$ cat src/rtl/ps2_pkg.sv
// Shared types and constants for the PS/2 WSAD/arrow-key decoder.
package ps2_pkg;

   typedef enum logic [1:0] {
      ST_IDLE    = 2'd0,
      ST_BRK     = 2'd1,
      ST_EXT     = 2'd2,
      ST_EXT_BRK = 2'd3
   } state_t;

   localparam logic [7:0] SC_W     = 8'h1D;
   localparam logic [7:0] SC_S     = 8'h1B;
   localparam logic [7:0] SC_A     = 8'h1C;
   localparam logic [7:0] SC_D     = 8'h23;
   localparam logic [7:0] SC_UP    = 8'h75;
   localparam logic [7:0] SC_DOWN  = 8'h72;
   localparam logic [7:0] SC_LEFT  = 8'h6B;
   localparam logic [7:0] SC_RIGHT = 8'h74;
   localparam logic [7:0] SC_E0    = 8'hE0;
   localparam logic [7:0] SC_F0    = 8'hF0;
   localparam logic [7:0] SC_AA    = 8'hAA;

   localparam logic [1:0] KEY_W = 2'd3;
   localparam logic [1:0] KEY_S = 2'd2;
   localparam logic [1:0] KEY_A = 2'd1;
   localparam logic [1:0] KEY_D = 2'd0;

   typedef struct packed {
      logic       hit;
      logic [1:0] idx;
   } key_map_t;

   function automatic key_map_t map_plain(input logic [7:0] c);
      key_map_t m;
      m = '0;
      case (c)
         SC_W: begin m.hit = 1'b1; m.idx = KEY_W; end
         SC_S: begin m.hit = 1'b1; m.idx = KEY_S; end
         SC_A: begin m.hit = 1'b1; m.idx = KEY_A; end
         SC_D: begin m.hit = 1'b1; m.idx = KEY_D; end
         default: m = '0;
      endcase
      return m;
   endfunction

   // Arrow keys alias onto the same four bits as WSAD.
   function automatic key_map_t map_ext(input logic [7:0] c);
      key_map_t m;
      m = '0;
      case (c)
         SC_UP:    begin m.hit = 1'b1; m.idx = KEY_W; end
         SC_DOWN:  begin m.hit = 1'b1; m.idx = KEY_S; end
         SC_LEFT:  begin m.hit = 1'b1; m.idx = KEY_A; end
         SC_RIGHT: begin m.hit = 1'b1; m.idx = KEY_D; end
         default:  m = '0;
      endcase
      return m;
   endfunction

endpackage

$ cat src/rtl/ps2_wsad_decoder_if.sv
// Keyboard-side bus and decoded outputs of the PS/2 WSAD decoder.
interface ps2_wsad_decoder_if;
   logic       ps2_clk;
   logic       ps2_data;
   logic [3:0] wsad_down;
   logic [7:0] code;
   logic       code_valid;
   logic       frame_err;

   modport master (output ps2_clk, ps2_data,
                   input  wsad_down, code, code_valid, frame_err);
   modport slave  (input  ps2_clk, ps2_data,
                   output wsad_down, code, code_valid, frame_err);
endinterface

$ cat src/rtl/ps2_rx_frame.sv
// PS/2 frame receiver: synchronizers, falling-edge detect, 11-bit deframing, parity.
// Optional partial-frame timeout is built only when PS2_TIMEOUT_EN is defined.
module ps2_rx_frame #(
   parameter int TIMEOUT_CYCLES = 100000
) (
   input  logic       clk,
   input  logic       rst,
   input  logic       i_ps2_clk,
   input  logic       i_ps2_data,
   output logic [7:0] o_code,
   output logic       o_code_valid,
   output logic       o_frame_err
);

   if (TIMEOUT_CYCLES < 2) begin : g_bad_timeout
      $error("TIMEOUT_CYCLES must be at least 2");
   end

   logic       r_clk_s1, r_clk_s2, r_clk_s3;
   logic       r_dat_s1, r_dat_s2;
   logic [3:0] r_bit_cnt;
   logic [7:0] r_shift;
   logic       r_par;
   logic [7:0] r_code;
   logic       r_code_valid;
   logic       r_frame_err;
   logic       w_fall;
   logic       w_timeout;

   assign w_fall = r_clk_s3 & ~r_clk_s2;

`ifdef PS2_TIMEOUT_EN
   localparam int TW = $clog2(TIMEOUT_CYCLES + 1);
   logic [TW-1:0] r_to_cnt;

   always_ff @(posedge clk or posedge rst) begin
      if (rst)                            r_to_cnt <= '0;
      else if (w_fall || r_bit_cnt == 4'd0) r_to_cnt <= '0;
      else                                r_to_cnt <= r_to_cnt + 1'b1;
   end

   assign w_timeout = (r_bit_cnt != 4'd0) && !w_fall &&
                      (r_to_cnt == TW'(TIMEOUT_CYCLES - 1));
`else
   assign w_timeout = 1'b0;
`endif

   // Synchronizers reset high so an idle bus does not look like a falling edge.
   always_ff @(posedge clk or posedge rst) begin
      if (rst) begin
         r_clk_s1     <= 1'b1;
         r_clk_s2     <= 1'b1;
         r_clk_s3     <= 1'b1;
         r_dat_s1     <= 1'b1;
         r_dat_s2     <= 1'b1;
         r_bit_cnt    <= 4'd0;
         r_shift      <= 8'd0;
         r_par        <= 1'b0;
         r_code       <= 8'd0;
         r_code_valid <= 1'b0;
         r_frame_err  <= 1'b0;
      end else begin
         r_clk_s1     <= i_ps2_clk;
         r_clk_s2     <= r_clk_s1;
         r_clk_s3     <= r_clk_s2;
         r_dat_s1     <= i_ps2_data;
         r_dat_s2     <= r_dat_s1;
         r_code_valid <= 1'b0;
         r_frame_err  <= 1'b0;
         if (w_timeout) begin
            r_bit_cnt   <= 4'd0;
            r_frame_err <= 1'b1;
         end else if (w_fall) begin
            case (r_bit_cnt)
               4'd0: if (!r_dat_s2) r_bit_cnt <= 4'd1;
               4'd1, 4'd2, 4'd3, 4'd4, 4'd5, 4'd6, 4'd7, 4'd8: begin
                  r_shift   <= {r_dat_s2, r_shift[7:1]};
                  r_bit_cnt <= r_bit_cnt + 4'd1;
               end
               4'd9: begin
                  r_par     <= r_dat_s2;
                  r_bit_cnt <= 4'd10;
               end
               default: begin
                  if ((^{r_shift, r_par}) && r_dat_s2) begin
                     r_code       <= r_shift;
                     r_code_valid <= 1'b1;
                  end else begin
                     r_frame_err  <= 1'b1;
                  end
                  r_bit_cnt <= 4'd0;
               end
            endcase
         end
      end
   end

   assign o_code       = r_code;
   assign o_code_valid = r_code_valid;
   assign o_frame_err  = r_frame_err;

endmodule

$ cat src/rtl/ps2_wsad_decoder.sv
// PS/2 keyboard decoder tracking held state of W/S/A/D and the arrow keys.
// Build with PS2_TIMEOUT_EN defined to discard stalled partial frames.
module ps2_wsad_decoder
   import ps2_pkg::*;
#(
   parameter int TIMEOUT_CYCLES = 100000
) (
   input  logic               clk,
   input  logic               rst,
   ps2_wsad_decoder_if.slave  bus
);

   logic [7:0] w_code;
   logic       w_code_valid;
   logic       w_frame_err;
   state_t     r_state, w_state_nxt;
   logic [3:0] r_wsad, w_wsad_nxt;
   key_map_t   w_mp, w_me;

   ps2_rx_frame #(.TIMEOUT_CYCLES(TIMEOUT_CYCLES)) u_rx (
      .clk          (clk),
      .rst          (rst),
      .i_ps2_clk    (bus.ps2_clk),
      .i_ps2_data   (bus.ps2_data),
      .o_code       (w_code),
      .o_code_valid (w_code_valid),
      .o_frame_err  (w_frame_err)
   );

   assign w_mp = map_plain(w_code);
   assign w_me = map_ext(w_code);

   always_ff @(posedge clk or posedge rst) begin
      if (rst) begin
         r_state <= ST_IDLE;
         r_wsad  <= 4'b0000;
      end else begin
         r_state <= w_state_nxt;
         r_wsad  <= w_wsad_nxt;
      end
   end

   // BAT-pass (AA) wipes key state regardless of any pending prefix.
   always_comb begin
      w_state_nxt = r_state;
      w_wsad_nxt  = r_wsad;
      if (w_frame_err) begin
         w_state_nxt = ST_IDLE;
      end else if (w_code_valid) begin
         if (w_code == SC_AA) begin
            w_wsad_nxt  = 4'b0000;
            w_state_nxt = ST_IDLE;
         end else begin
            case (r_state)
               ST_IDLE: begin
                  if (w_code == SC_E0)      w_state_nxt = ST_EXT;
                  else if (w_code == SC_F0) w_state_nxt = ST_BRK;
                  else if (w_mp.hit)        w_wsad_nxt[w_mp.idx] = 1'b1;
               end
               ST_EXT: begin
                  if (w_code == SC_F0) begin
                     w_state_nxt = ST_EXT_BRK;
                  end else begin
                     if (w_me.hit) w_wsad_nxt[w_me.idx] = 1'b1;
                     w_state_nxt = ST_IDLE;
                  end
               end
               ST_BRK: begin
                  if (w_mp.hit) w_wsad_nxt[w_mp.idx] = 1'b0;
                  w_state_nxt = ST_IDLE;
               end
               default: begin
                  if (w_me.hit) w_wsad_nxt[w_me.idx] = 1'b0;
                  w_state_nxt = ST_IDLE;
               end
            endcase
         end
      end
   end

   assign bus.wsad_down  = r_wsad;
   assign bus.code       = w_code;
   assign bus.code_valid = w_code_valid;
   assign bus.frame_err  = w_frame_err;

endmodule

$ cat src/flat_wrapper.sv
// flat-port wrapper written by rule: the top's interface ports become plain ports
module ps2_wsad_decoder_flat import ps2_pkg::*;
#(
   parameter int TIMEOUT_CYCLES = 100000
)
  (clk, rst, bus_ps2_clk, bus_ps2_data, bus_wsad_down, bus_code, bus_code_valid, bus_frame_err);
  ps2_wsad_decoder_if bus_i ();
  input  logic clk;
  input  logic rst;
  input wire logic [$bits(bus_i.ps2_clk)-1:0] bus_ps2_clk;
  input wire logic [$bits(bus_i.ps2_data)-1:0] bus_ps2_data;
  output wire logic [$bits(bus_i.wsad_down)-1:0] bus_wsad_down;
  output wire logic [$bits(bus_i.code)-1:0] bus_code;
  output wire logic [$bits(bus_i.code_valid)-1:0] bus_code_valid;
  output wire logic [$bits(bus_i.frame_err)-1:0] bus_frame_err;
  assign bus_i.ps2_clk = bus_ps2_clk;
  assign bus_i.ps2_data = bus_ps2_data;
  assign bus_wsad_down = bus_i.wsad_down;
  assign bus_code = bus_i.code;
  assign bus_code_valid = bus_i.code_valid;
  assign bus_frame_err = bus_i.frame_err;
  ps2_wsad_decoder #(.TIMEOUT_CYCLES(TIMEOUT_CYCLES)) u_core (.clk(clk), .rst(rst), .bus(bus_i));
endmodule
$ cat config.mk
export PLATFORM = asap7
export DESIGN_NAME = ps2_wsad_decoder_flat
export DESIGN_NICKNAME = d
export VERILOG_FILES = /design/src/rtl/ps2_pkg.sv /design/src/rtl/ps2_wsad_decoder_if.sv /design/src/rtl/ps2_rx_frame.sv /design/src/rtl/ps2_wsad_decoder.sv /design/src/flat_wrapper.sv
export SDC_FILE = /design/constraint.sdc
export NUM_CORES = 1
export LEC_CHECK = 0
export ABC_AREA = 1
export BUFFER_PORTS_ARGS = -buffer_cell BUFx2_ASAP7_75t_R
export CAP_MARGIN = 5
export CELL_PAD_IN_SITES_DETAIL_PLACEMENT = 1
export CELL_PAD_IN_SITES_GLOBAL_PLACEMENT = 2
export CORE_UTILIZATION = 35
export CORNER = TC
export DETAILED_ROUTE_END_ITERATION = 10
export PLACE_DENSITY = 0.86
export SYNTH_ARGS = -nofsm -noshare
export SYNTH_HDL_FRONTEND = slang
export SYNTH_SLANG_ARGS = --single-unit
$ cat constraint.sdc
# times in ps, capacitances in fF
create_clock -name clk -period 280 [get_ports clk]
set_input_delay 28 -clock clk [delete_from_list [all_inputs] [get_ports clk]]
set_output_delay 28 -clock clk [all_outputs]
set_load 2 [all_outputs]
# [Word level (Yosys, flattened, before mapping)]
# Index checks and enable logic that the tools add are counted.
[op_classes] magnitude_cmp=4 bitwise_logic=10 n_mul=0 addsub=1 shifts=0 eq_ne=30 n_reduce_logical=16 n_div=0 n_mux=30
[ops] cell="4-bit 2-to-1 mux" n=9
[ops] cell="8-bit by 7-bit == test with 1-bit output (second input constant)" n=4
[ops] cell="8-bit by 5-bit == test with 1-bit output (second input constant)" n=3
[ops] cell="8-bit == test (second input constant)" n=3
[ops] cell="3-bit one-hot mux with 4 select lines" n=2
[ops] cell="4-bit one-hot mux with 3 select lines" n=2
[ops] cell="4-bit by 3-bit == test with 1-bit output (second input constant)" n=4
[ops] cell="2-bit 2-to-1 mux" n=6
[ops] cell="10-bit OR reduction" n=1
[ops] cell="3-bit by 1-bit != test with 1-bit output (second input constant)" n=3
[ops] cell="3-bit by 2-bit != test with 1-bit output (second input constant)" n=3
[ops] cell="9-bit AND reduction" n=1
[ops] cell="9-bit parity" n=1
[ops] cell="4-bit AND" n=2
[ops] cell="4-bit by 2-bit == test with 1-bit output (second input constant)" n=2
[ops] cell="4-bit == test (second input constant)" n=2
[ops] cell="8-bit by 6-bit == test with 1-bit output (second input constant)" n=1
[ops] cell="1-bit 2-to-1 mux" n=8
[ops] cell="4-bit NOT" n=2
[ops] cell="4-bit OR" n=2
[ops] cell="2-bit AND reduction" n=4
[ops] cell="8-bit OR reduction" n=1
[ops] cell="2-bit by 3-bit < comparator with 1-bit output (second input constant)" n=2
[ops] cell="5-bit by 2-bit != test with 1-bit output (second input constant)" n=1
[ops] cell="other kinds (16)" n=22
[word_totals] input_bits=4 latchBits=0 out_inout_bits=14 reg_bits=34 mem_count=0 ram_bits=0 word_cells=104 romBits=0

# [Logic depth before layout (Yosys ltp)]
# Gate-level depths: netlist of the first run.
[logic_depth] word_depth=12 mapped_depth=11 ltp_nobuf=10

# [By module]
# A second synthesis of the first run with hierarchy kept.
[unflattened] cells_unflattened=303 hier_area_um2=39.060
[by_module_without_submodules] module="ps2_rx_frame" seq_area_each_um2=10.614 instances=1 area_each_um2=23.503 cells_each=162
[by_module_without_submodules] module="ps2_wsad_decoder" seq_area_each_um2=2.274 instances=1 area_each_um2=15.557 cells_each=141

# [Least setup slack after synthesis of the first run]
# OpenSTA, ideal clock, no wires.
[synth_path] path_type="register -> register" start="reg u_core.u_rx.r_code[3], in the netlist u_core.u_rx.o_code[3]" end="reg u_core.r_state[0]" path_buffers=1 period_less_slack_ps=280.0 setup_slack_ps=0.0 setup_time_ps=21.4 stages_incl_launch_ff=10 arrival_ps=258.6 required_time_ps=258.6 path_cell_list="DFFASRHQNx1 -> INVx6 -> NAND2x2 -> OR4x1 -> BUFx6f -> NAND2x2 -> NOR3x2 -> NOR2x2 -> NAND2x2 -> NAND2x2"
[synth_via] elab_chain_len=6 word_cells_on_any_way=11 classes_between="4 x eq/ne; 6 x mux; 1 x reduce/logical"
[synth_lines] element="from (decl)" line="ps2_rx_frame.sv:24" rtl="logic [7:0] r_code;"
[synth_lines] element="from (signal assigned)" line="ps2_rx_frame.sv:86" rtl="r_code <= r_shift;"
[synth_lines] element="8-bit == test, on equally long branches" line="ps2_wsad_decoder.sv:57, ps2_wsad_decoder.sv:61, ps2_wsad_decoder.sv:56"
[synth_lines] element="2-bit 2-to-1 mux, on equally long branches" line="ps2_wsad_decoder.sv:61, ps2_wsad_decoder.sv:56"
[synth_lines] element="2-bit one-hot mux with 2 select lines" line="ps2_wsad_decoder.sv:54" rtl="case (r_state)"
[synth_lines] element="2-bit 2-to-1 mux" line="ps2_wsad_decoder.sv:50" rtl="if (w_code == SC_AA) begin"
[synth_lines] element="2-bit 2-to-1 mux" line="ps2_wsad_decoder.sv:49" rtl="end else if (w_code_valid) begin"
[synth_lines] element="2-bit 2-to-1 mux" line="ps2_wsad_decoder.sv:47" rtl="if (w_frame_err) begin"
[synth_lines] element="to (signal assigned)" line="ps2_wsad_decoder.sv:38" rtl="r_state <= w_state_nxt;"
[synth_lines] element="to (decl)" line="ps2_wsad_decoder.sv:16" rtl="state_t r_state, w_state_nxt;"
# Several ways; a longest one is shown, not always the timed one. The select of a mux whose other input is x is not followed.
# A chain may end at the register's enable or synchronous reset.

# [Worst setup path in the final report of the first run]
[layout_path] start="reg u_core.u_rx.r_code[1], in the netlist u_core.u_rx.o_code[1]" end="reg u_core.r_wsad[3], in the netlist u_core.bus.wsad_down[3]"
[layout_via] elab_chain_len=12 word_cells_on_any_way=46 classes_between="4 x order compare; 17 x eq/ne; 15 x mux; 6 x bitwise; 4 x reduce/logical"
[layout_lines] element="8-bit by 6-bit == test with 1-bit output / 8-bit by 5-bit == test with 1-bit output (equally long branches)" line="ps2_pkg.sv:36" rtl="case (c)"
[layout_lines] element="3-bit one-hot mux with 4 select lines" line="ps2_pkg.sv:36"
[layout_lines] element="2-bit by 3-bit < comparator with 1-bit output (not written as such) / 2-bit by 1-bit >= comparator with 1-bit output (equally long branches)" line="ps2_wsad_decoder.sv:58, ps2_wsad_decoder.sv:69"
[layout_lines] element="1-bit logical AND (not written as such)" line="ps2_wsad_decoder.sv:58, ps2_wsad_decoder.sv:69"
[layout_lines] element="1-bit 2-to-1 mux (not written as such)" line="ps2_wsad_decoder.sv:58, ps2_wsad_decoder.sv:69"
[layout_lines] element="1-bit demux with 2-bit select" line="ps2_wsad_decoder.sv:58, ps2_wsad_decoder.sv:69"
[layout_lines] element="4-bit OR (no line)"
[layout_lines] element="4-bit 2-to-1 mux" line="ps2_wsad_decoder.sv:58" rtl="else if (w_mp.hit) w_wsad_nxt[w_mp.idx] = 1'b1;"
[layout_lines] element="4-bit 2-to-1 mux" line="ps2_wsad_decoder.sv:57" rtl="else if (w_code == SC_F0) w_state_nxt = ST_BRK;"
[layout_lines] element="4-bit 2-to-1 mux" line="ps2_wsad_decoder.sv:56" rtl="if (w_code == SC_E0) w_state_nxt = ST_EXT;"
[layout_lines] element="4-bit one-hot mux with 3 select lines" line="ps2_wsad_decoder.sv:54"
[layout_lines] element="4-bit 2-to-1 mux" line="ps2_wsad_decoder.sv:50"
[layout_lines] element="to (signal assigned)" line="ps2_wsad_decoder.sv:39" rtl="r_wsad <= w_wsad_nxt;"
[layout_lines] element="to (decl)" line="ps2_wsad_decoder.sv:17" rtl="logic [3:0] r_wsad, w_wsad_nxt;"
# Several ways; a longest one is shown, not always the timed one. The select of a mux whose other input is x is not followed.

==> results.cfg, run 1 <==
[synthesis]
seq_area_frac_synth = 0.328
synth_ff_type = DFFASRHQNx1
synth.largest_area_cell = DFFASRHQNx1
syn_inst = 292
yosysUniqueCellTypes = 37
synth.most_common_cell = NOR2x1
yosys.area_share.simple = 0.363
synthXorXnorAreaFrac = 0.0327
synth_top_area_frac = 0.328
synth-compound-area-share = 0.184
ys_async_sr_fraction = 1.00
synthTopCellsByArea = DFFASRHQNx1, NOR2x1, OAI21x1
synth_comb_area_leader = simple AND/OR/NAND/NOR gates
synth_common_cells = NOR2x1, DFFASRHQNx1, INVx1
synth.avg_cell_area_um2 = 0.134
synth_warnings = 1
synth.ff_latch_count = 34
synth_fa_ha_area_frac = 0
netlist_area_um2 = 39.2

[detailed_routing]
first_pass_iters = 3
via_per_inst = 5.62
drtAntennaViolNets = 0
drtIter0Drc = 29
vias = 2583
drc = 0
routed_wl_um = 715
wire_per_inst_um = 1.55

[sta]
post-route-min-period_ps = 279
final.setup.worst_slack_ps = 0.580
fin_worst_skew_ps = 5.46
fmax_mhz = 3580
drv_slew = 0
tightest_slew_ps = 136
finalCritPeriodShare = 0.998
grt_setup_unrepaired = true
setup_viol = 0
slew_headroom = 0.577
finalHoldViolCount = 0

[layout]
antenna_cells = 0
final_nets = 387
area_growth_pct = 22.8
final_util = 0.446
drive_gt1_frac = 0.346
stdcell_area_um2 = 48.2
final_cells = 460

[setup_path]
cp_max_fo = 4
crit_arrival_ps = 312
critPathKind = flip-flop to flip-flop
reg2regPathDepth = 10
reg2reg_to = u_core.bus.wsad_down[3]
cp-end-kind = flip-flop
start_kind = flip-flop
crit_end = u_core.bus.wsad_down[3]
crit_start = u_core.u_rx.o_code[1]
cp_data_required_time_ps = 313
r2r-start = u_core.u_rx.o_code[1]
reg2reg_slack_ps = 0.6

[place]
numPortBuffers = 17
place_area_um2 = 45.4
dp_hpwl_um = 588
place_congestion = 0.522
post-place-cells = 432
dp_slack_ps = -5.08

[grt]
grt_overflow_total = 0
grt_max_degree = 20
grtUsageTotal = 0.0557
grt_pass1_wl_um = 1170
grt_pass1_vias = 2569

[cts]
clk_latency_ps = 53
cts-root-buf = BUFx2
cts.sinks = 34
clkSlewWorstSetupHoldPaths_ps = 35
numCtsBuffers = 5
cts_tree = built
clk_path_buf_depth = 2
cts.htree.levels = 2

[pwr]
leakage_nw = 41.8
ir_drop_uv = 5540
p_total_mw = 0.844
p_per_area_nw_per_um2 = 17500

[floorplanning]
die_w_um = 12.6
io_pins = 18
die_h_um = 12.6
die_area_um2 = 158
rows = 38
initial_core_util = 0.363
core_region_area_um2 = 108

[min_path]
hp-class = input pin to asynchronous set/reset pin

[status]
outcome = finished, final reports clean

[run]
max-cap-violations = 0
## metrics by stage
step,hold WS [ps],TNS (ps)
floorplan,17.6,0
global placement,33.4,-1.94
detailed placement,33.6,-26.1
CTS,1.69,-3.30
global route,0.987,-84.2
finish,1.01,0
## worst max-delay path: stages (launching register included)
cell and delay (ps):
DFFASRHQNx1 85, BUFx3 34, NOR2x2 13, NAND2x2 10, NOR2x2 14, NOR2x2 17
NAND2x2 16, NOR2x1 16, OAI21x1 19, NAND2x2 17, OAI21x1 16
## routing by layer
layer  up-vias  routed length (um)  GRT usage
M1        1069                   -          -
M2        1442                 265      0.111
M3          56                 411      0.131
M4          16                  24     0.0126
M5           0                  12     0.0122
M6           0                   0          0
M7           -                   0          0
## cell families (layout without fill, tap and decap cells)
family	after synthesis	in the layout
simple gates	129	129
xor+xnor	8	8
buf+inv	54	113
compound gates	66	66
other cells	1	34
flops	34	34
## worst min-delay path by stage
stage / start / to / slack, ps / depth (start not counted)
4_1_cts: rst / u_core.u_rx.r_bit_cnt[0] / 2 / 2
3_3_place_gp: bus_ps2_data / u_core.u_rx.r_dat_s1 / 33 / 1
3_5_place_dp: bus_ps2_clk / u_core.u_rx.r_clk_s1 / 34 / 1
6_report: rst / u_core.r_state[0] / 1 / 2
5_1_grt: rst / u_core.r_state[0] / 1 / 2
2_1_floorplan: bus_ps2_clk / u_core.u_rx.r_clk_s1 / 18 / 0
## registers in the layout (all words and copies together) (netlist names)
register                  count
u_core.u_rx.r_clk_s2          1
u_core.u_rx.r_clk_s3          1
u_core.u_rx.o_code_valid      1
u_core.u_rx.o_frame_err       1
u_core.u_rx.r_dat_s1          1
u_core.u_rx.r_shift           8
u_core.bus.wsad_down          4
u_core.u_rx.r_par             1
u_core.u_rx.o_code            8
u_core.u_rx.r_clk_s1          1
u_core.u_rx.r_dat_s2          1
u_core.u_rx.r_bit_cnt         4
u_core.r_state                2
## what timing repair did
item | 4_1_cts | 5_1_grt
endpoints found under the setup margin | 12 | 13
pin swaps | 3 | 11
cloned | 0 | 1
hold buffers | 4 | 2
setup buffers | 3 | 10
resized for setup | 1 | 4
hold endpoints to repair | 2 | 2
## layout by cell type (no fill, tap or decap), types with 3 or more instances in the layout
cell type	n
NOR2x1	38
INVx1	34
DFFASRHQNx1	34
TIEHIx1	34
BUFx2	29
OAI21x1	28
BUFx3	27
NAND2x1	26
NAND2x2	20
AO21x1	18
AOI21x1	13
NAND3x1	11
NOR2x2	10
BUFx6f	10
AND2x2	8
INVx2	5
XOR2x2	5
OA21x2	4
AND4x1	3
INVx4	3
AND3x1	3
XNOR2x2	3
## power breakdown
part | switching [mW] | internal, mW | leakage, nW | total [mW]
Clock | 0.0494 | 0.0484 | 0.955 | 0.0978
Combinational | 0.306 | 0.247 | 35.6 | 0.553
Sequential | 0.0379 | 0.156 | 5.25 | 0.194
## final cells by class
cell class / instances / area, um2
tie: 34 / 1.49
fill: 716 / 59.8
multi-input combinational: 203 / 22.9
clock buffer: 8 / 0.816
timing repair buffer: 60 / 5.50
tap: 76 / 2.22
sequential: 34 / 12.9
inverter: 45 / 2.38
Power figures use the tool's default switching activity.
==> inputs of run 2 (changes only) <==
--- a/config.mk
+++ b/config.mk
@@ -6,6 +6,7 @@
 export NUM_CORES = 1
 export LEC_CHECK = 0
 export ABC_AREA = 1
+export ABC_CLOCK_PERIOD_IN_PS = 280
 export BUFFER_PORTS_ARGS = -buffer_cell BUFx2_ASAP7_75t_R
 export CAP_MARGIN = 5
 export CELL_PAD_IN_SITES_DETAIL_PLACEMENT = 1
@@ -13,6 +14,7 @@
 export CORE_UTILIZATION = 35
 export CORNER = TC
 export DETAILED_ROUTE_END_ITERATION = 10
+export MAX_ROUTING_LAYER = M5
 export PLACE_DENSITY = 0.86
 export SYNTH_ARGS = -nofsm -noshare
 export SYNTH_HDL_FRONTEND = slang
==> run 2 against run 1 <==
  * Sequential power hardly changed
  * Critical path type unchanged
  * Core utilization is 0.39 points lower
  * Via count is 1.3% lower
  * Clock-buffer cell count down 3
==> results.cfg, run 2 (same netlist as run 1, synthesis figures left out) <==
[status]
outcome = finished, final reports clean

[pwr]
combPwrFrac = 0.658
p_per_area_nw_per_um2 = 16600
switching_share = 0.494
ir_drop_uv = 6290
leakage_nw = 41.0
p_sw_mw = 0.393
clkPwrFrac = 0.101
p_int_mw = 0.402
seqPwrFrac = 0.242

[cts]
clkSlewWorstSetupHoldPaths_ps = 38
clk_latency_ps = 55
cts_tree = built
cts-root-buf = BUFx2
clk_path_buf_depth = 2
cts.htree.levels = 2
numCtsBuffers = 5
cts.sinks = 34

[detailed_routing]
wire_per_inst_um = 1.54
wl_m3_um = 399
drtAntennaViolNets = 0
routed_wl_um = 708
wl_m4_um = 22
drc = 0
wl_m2_um = 270
via_per_inst = 5.56
first_pass_iters = 2
vias = 2550
drtIter0Drc = 25

[floorplanning]
initial_core_util = 0.363
die_area_um2 = 158
io_pins = 18
die_w_um = 12.6
rows = 38
die_h_um = 12.6
core_region_area_um2 = 108

[sta]
fin_worst_skew_ps = 5.39
tightest_slew_ps = 134
setup_viol = 0
worst_hold_slack_ps = 10.9
finalHoldViolCount = 0
final.setup.worst_slack_ps = 4.17
post-route-min-period_ps = 276
slew_headroom = 0.581
finalCritPeriodShare = 0.985
grt_setup_unrepaired = true
drv_slew = 0
fmax_mhz = 3630

[layout]
num-fill-cells = 721
drive_gt1_frac = 0.345
final_common_cell = NOR2x1
final_nets = 386
antenna_cells = 0
area_growth_pct = 21.7
final_cell_mix = NOR2x1, INVx1, DFFASRHQNx1, TIEHIx1, BUFx2

[setup_path]
critPathKind = flip-flop to flip-flop
reg2reg_slack_ps = 4
crit_arrival_ps = 315
cp_data_required_time_ps = 319
start_kind = flip-flop
cp_max_fo = 3
r2r-start = u_core.u_rx.o_code[5]
reg2regPathDepth = 8
cp-end-kind = flip-flop
reg2reg_to = u_core.r_state[0]

[grt]
grt_overflow_total = 0
grtUsageTotal = 0.0757
grt_pass1_wl_um = 1210
grt_pass1_vias = 2612
grt_max_degree = 20

[place]
dp_slack_ps = -5.66
place_congestion = 0.579
dp_hpwl_um = 589
numPortBuffers = 17

[min_path]
hp-class = input pin to asynchronous set/reset pin

[run]
max-cap-violations = 0
run 2: cell types whose count changed in the layout (fill, tap and decap cells not counted), sizes merged:
cell / previous run / this run
INV: 45 / 48
BUF: 68 / 64
run 2: per-stage QoR:
step | instance area [um2] | cells | util | total power, mW | setup TNS (ps)
after floorplan | 40.7 | 325 | - | 0.618 | 0
after global placement | 45.4 | 432 | 0.420 | 0.679 | -1.74
after detailed placement | 45.4 | 432 | 0.420 | 0.688 | -38.9
after CTS | 46.9 | 450 | 0.434 | 0.786 | 0
after global routing | 47.8 | 459 | 0.442 | 0.833 | -46.8
final | 47.8 | 459 | 0.442 | 0.795 | 0
run 2: what timing repair did:
item / CTS / global route
setup endpoints to repair: 11 / 12
hold endpoints to repair: 8 / 0
resized for setup: 1 / 2
hold buffers: 7 / 0
pin swaps: 2 / 4
setup buffers: 3 / 9
run 2: worst max-delay path by stage:
stage,start,slack (ps),endpoint,cells past startpoint
6_report,u_core.u_rx.o_code[5],4,u_core.r_state[0],8
5_1_grt,u_core.u_rx.o_code[1],-7,u_core.bus.wsad_down[2],10
4_1_cts,u_core.u_rx.o_code[5],0.4,u_core.r_state[0],8
3_5_place_dp,u_core.u_rx.r_shift[4],-6,u_core.u_rx.o_code[0],7
3_3_place_gp,u_core.u_rx.o_code[4],-2,u_core.bus.wsad_down[3],8
2_1_floorplan,u_core.u_rx.o_code[3],0.03,u_core.r_state[0],9
run 2: worst max-delay path: stages, from the launching register on:
cell,delay (ps)
DFFASRHQNx1,85
INVx2,22
NAND2x1,16
OR4x1,52
NAND2x2,24
NOR3x2,19
NOR2x2,18
NAND2x2,12
NAND2x2,10
run 2: metal layers:
metal  share of wire  up-vias  track usage
M7                 0        -            -
M6                 0        0            -
M5             0.023        0       0.0165
M4             0.031       15       0.0141
M3              0.56       49        0.131
M2              0.38     1419        0.118
M1                 -     1067            -
run 2: final cells by class:
type	instances	area [um2]	share of cell area
clock buffers	5	0.365	0.00763
multi-input cells	203	22.9	0.480
tie cells	34	1.49	0.0311
clock inverters	3	0.248	0.00519
well taps	76	2.22	0.0464
repair buffers	59	5.28	0.110
inverters	45	2.38	0.0497
flip-flops and latches	34	12.9	0.270
run 2: power groups by stage:
stage / clock (mW) / sequential, mW / combinational (mW)
after CTS: 0.0834 / 0.194 / 0.509
after detailed placement: 0 / 0.198 / 0.490
after floorplan: 0 / 0.205 / 0.413
after global placement: 0 / 0.197 / 0.483
after global routing: 0.0881 / 0.195 / 0.549
final: 0.0801 / 0.192 / 0.523
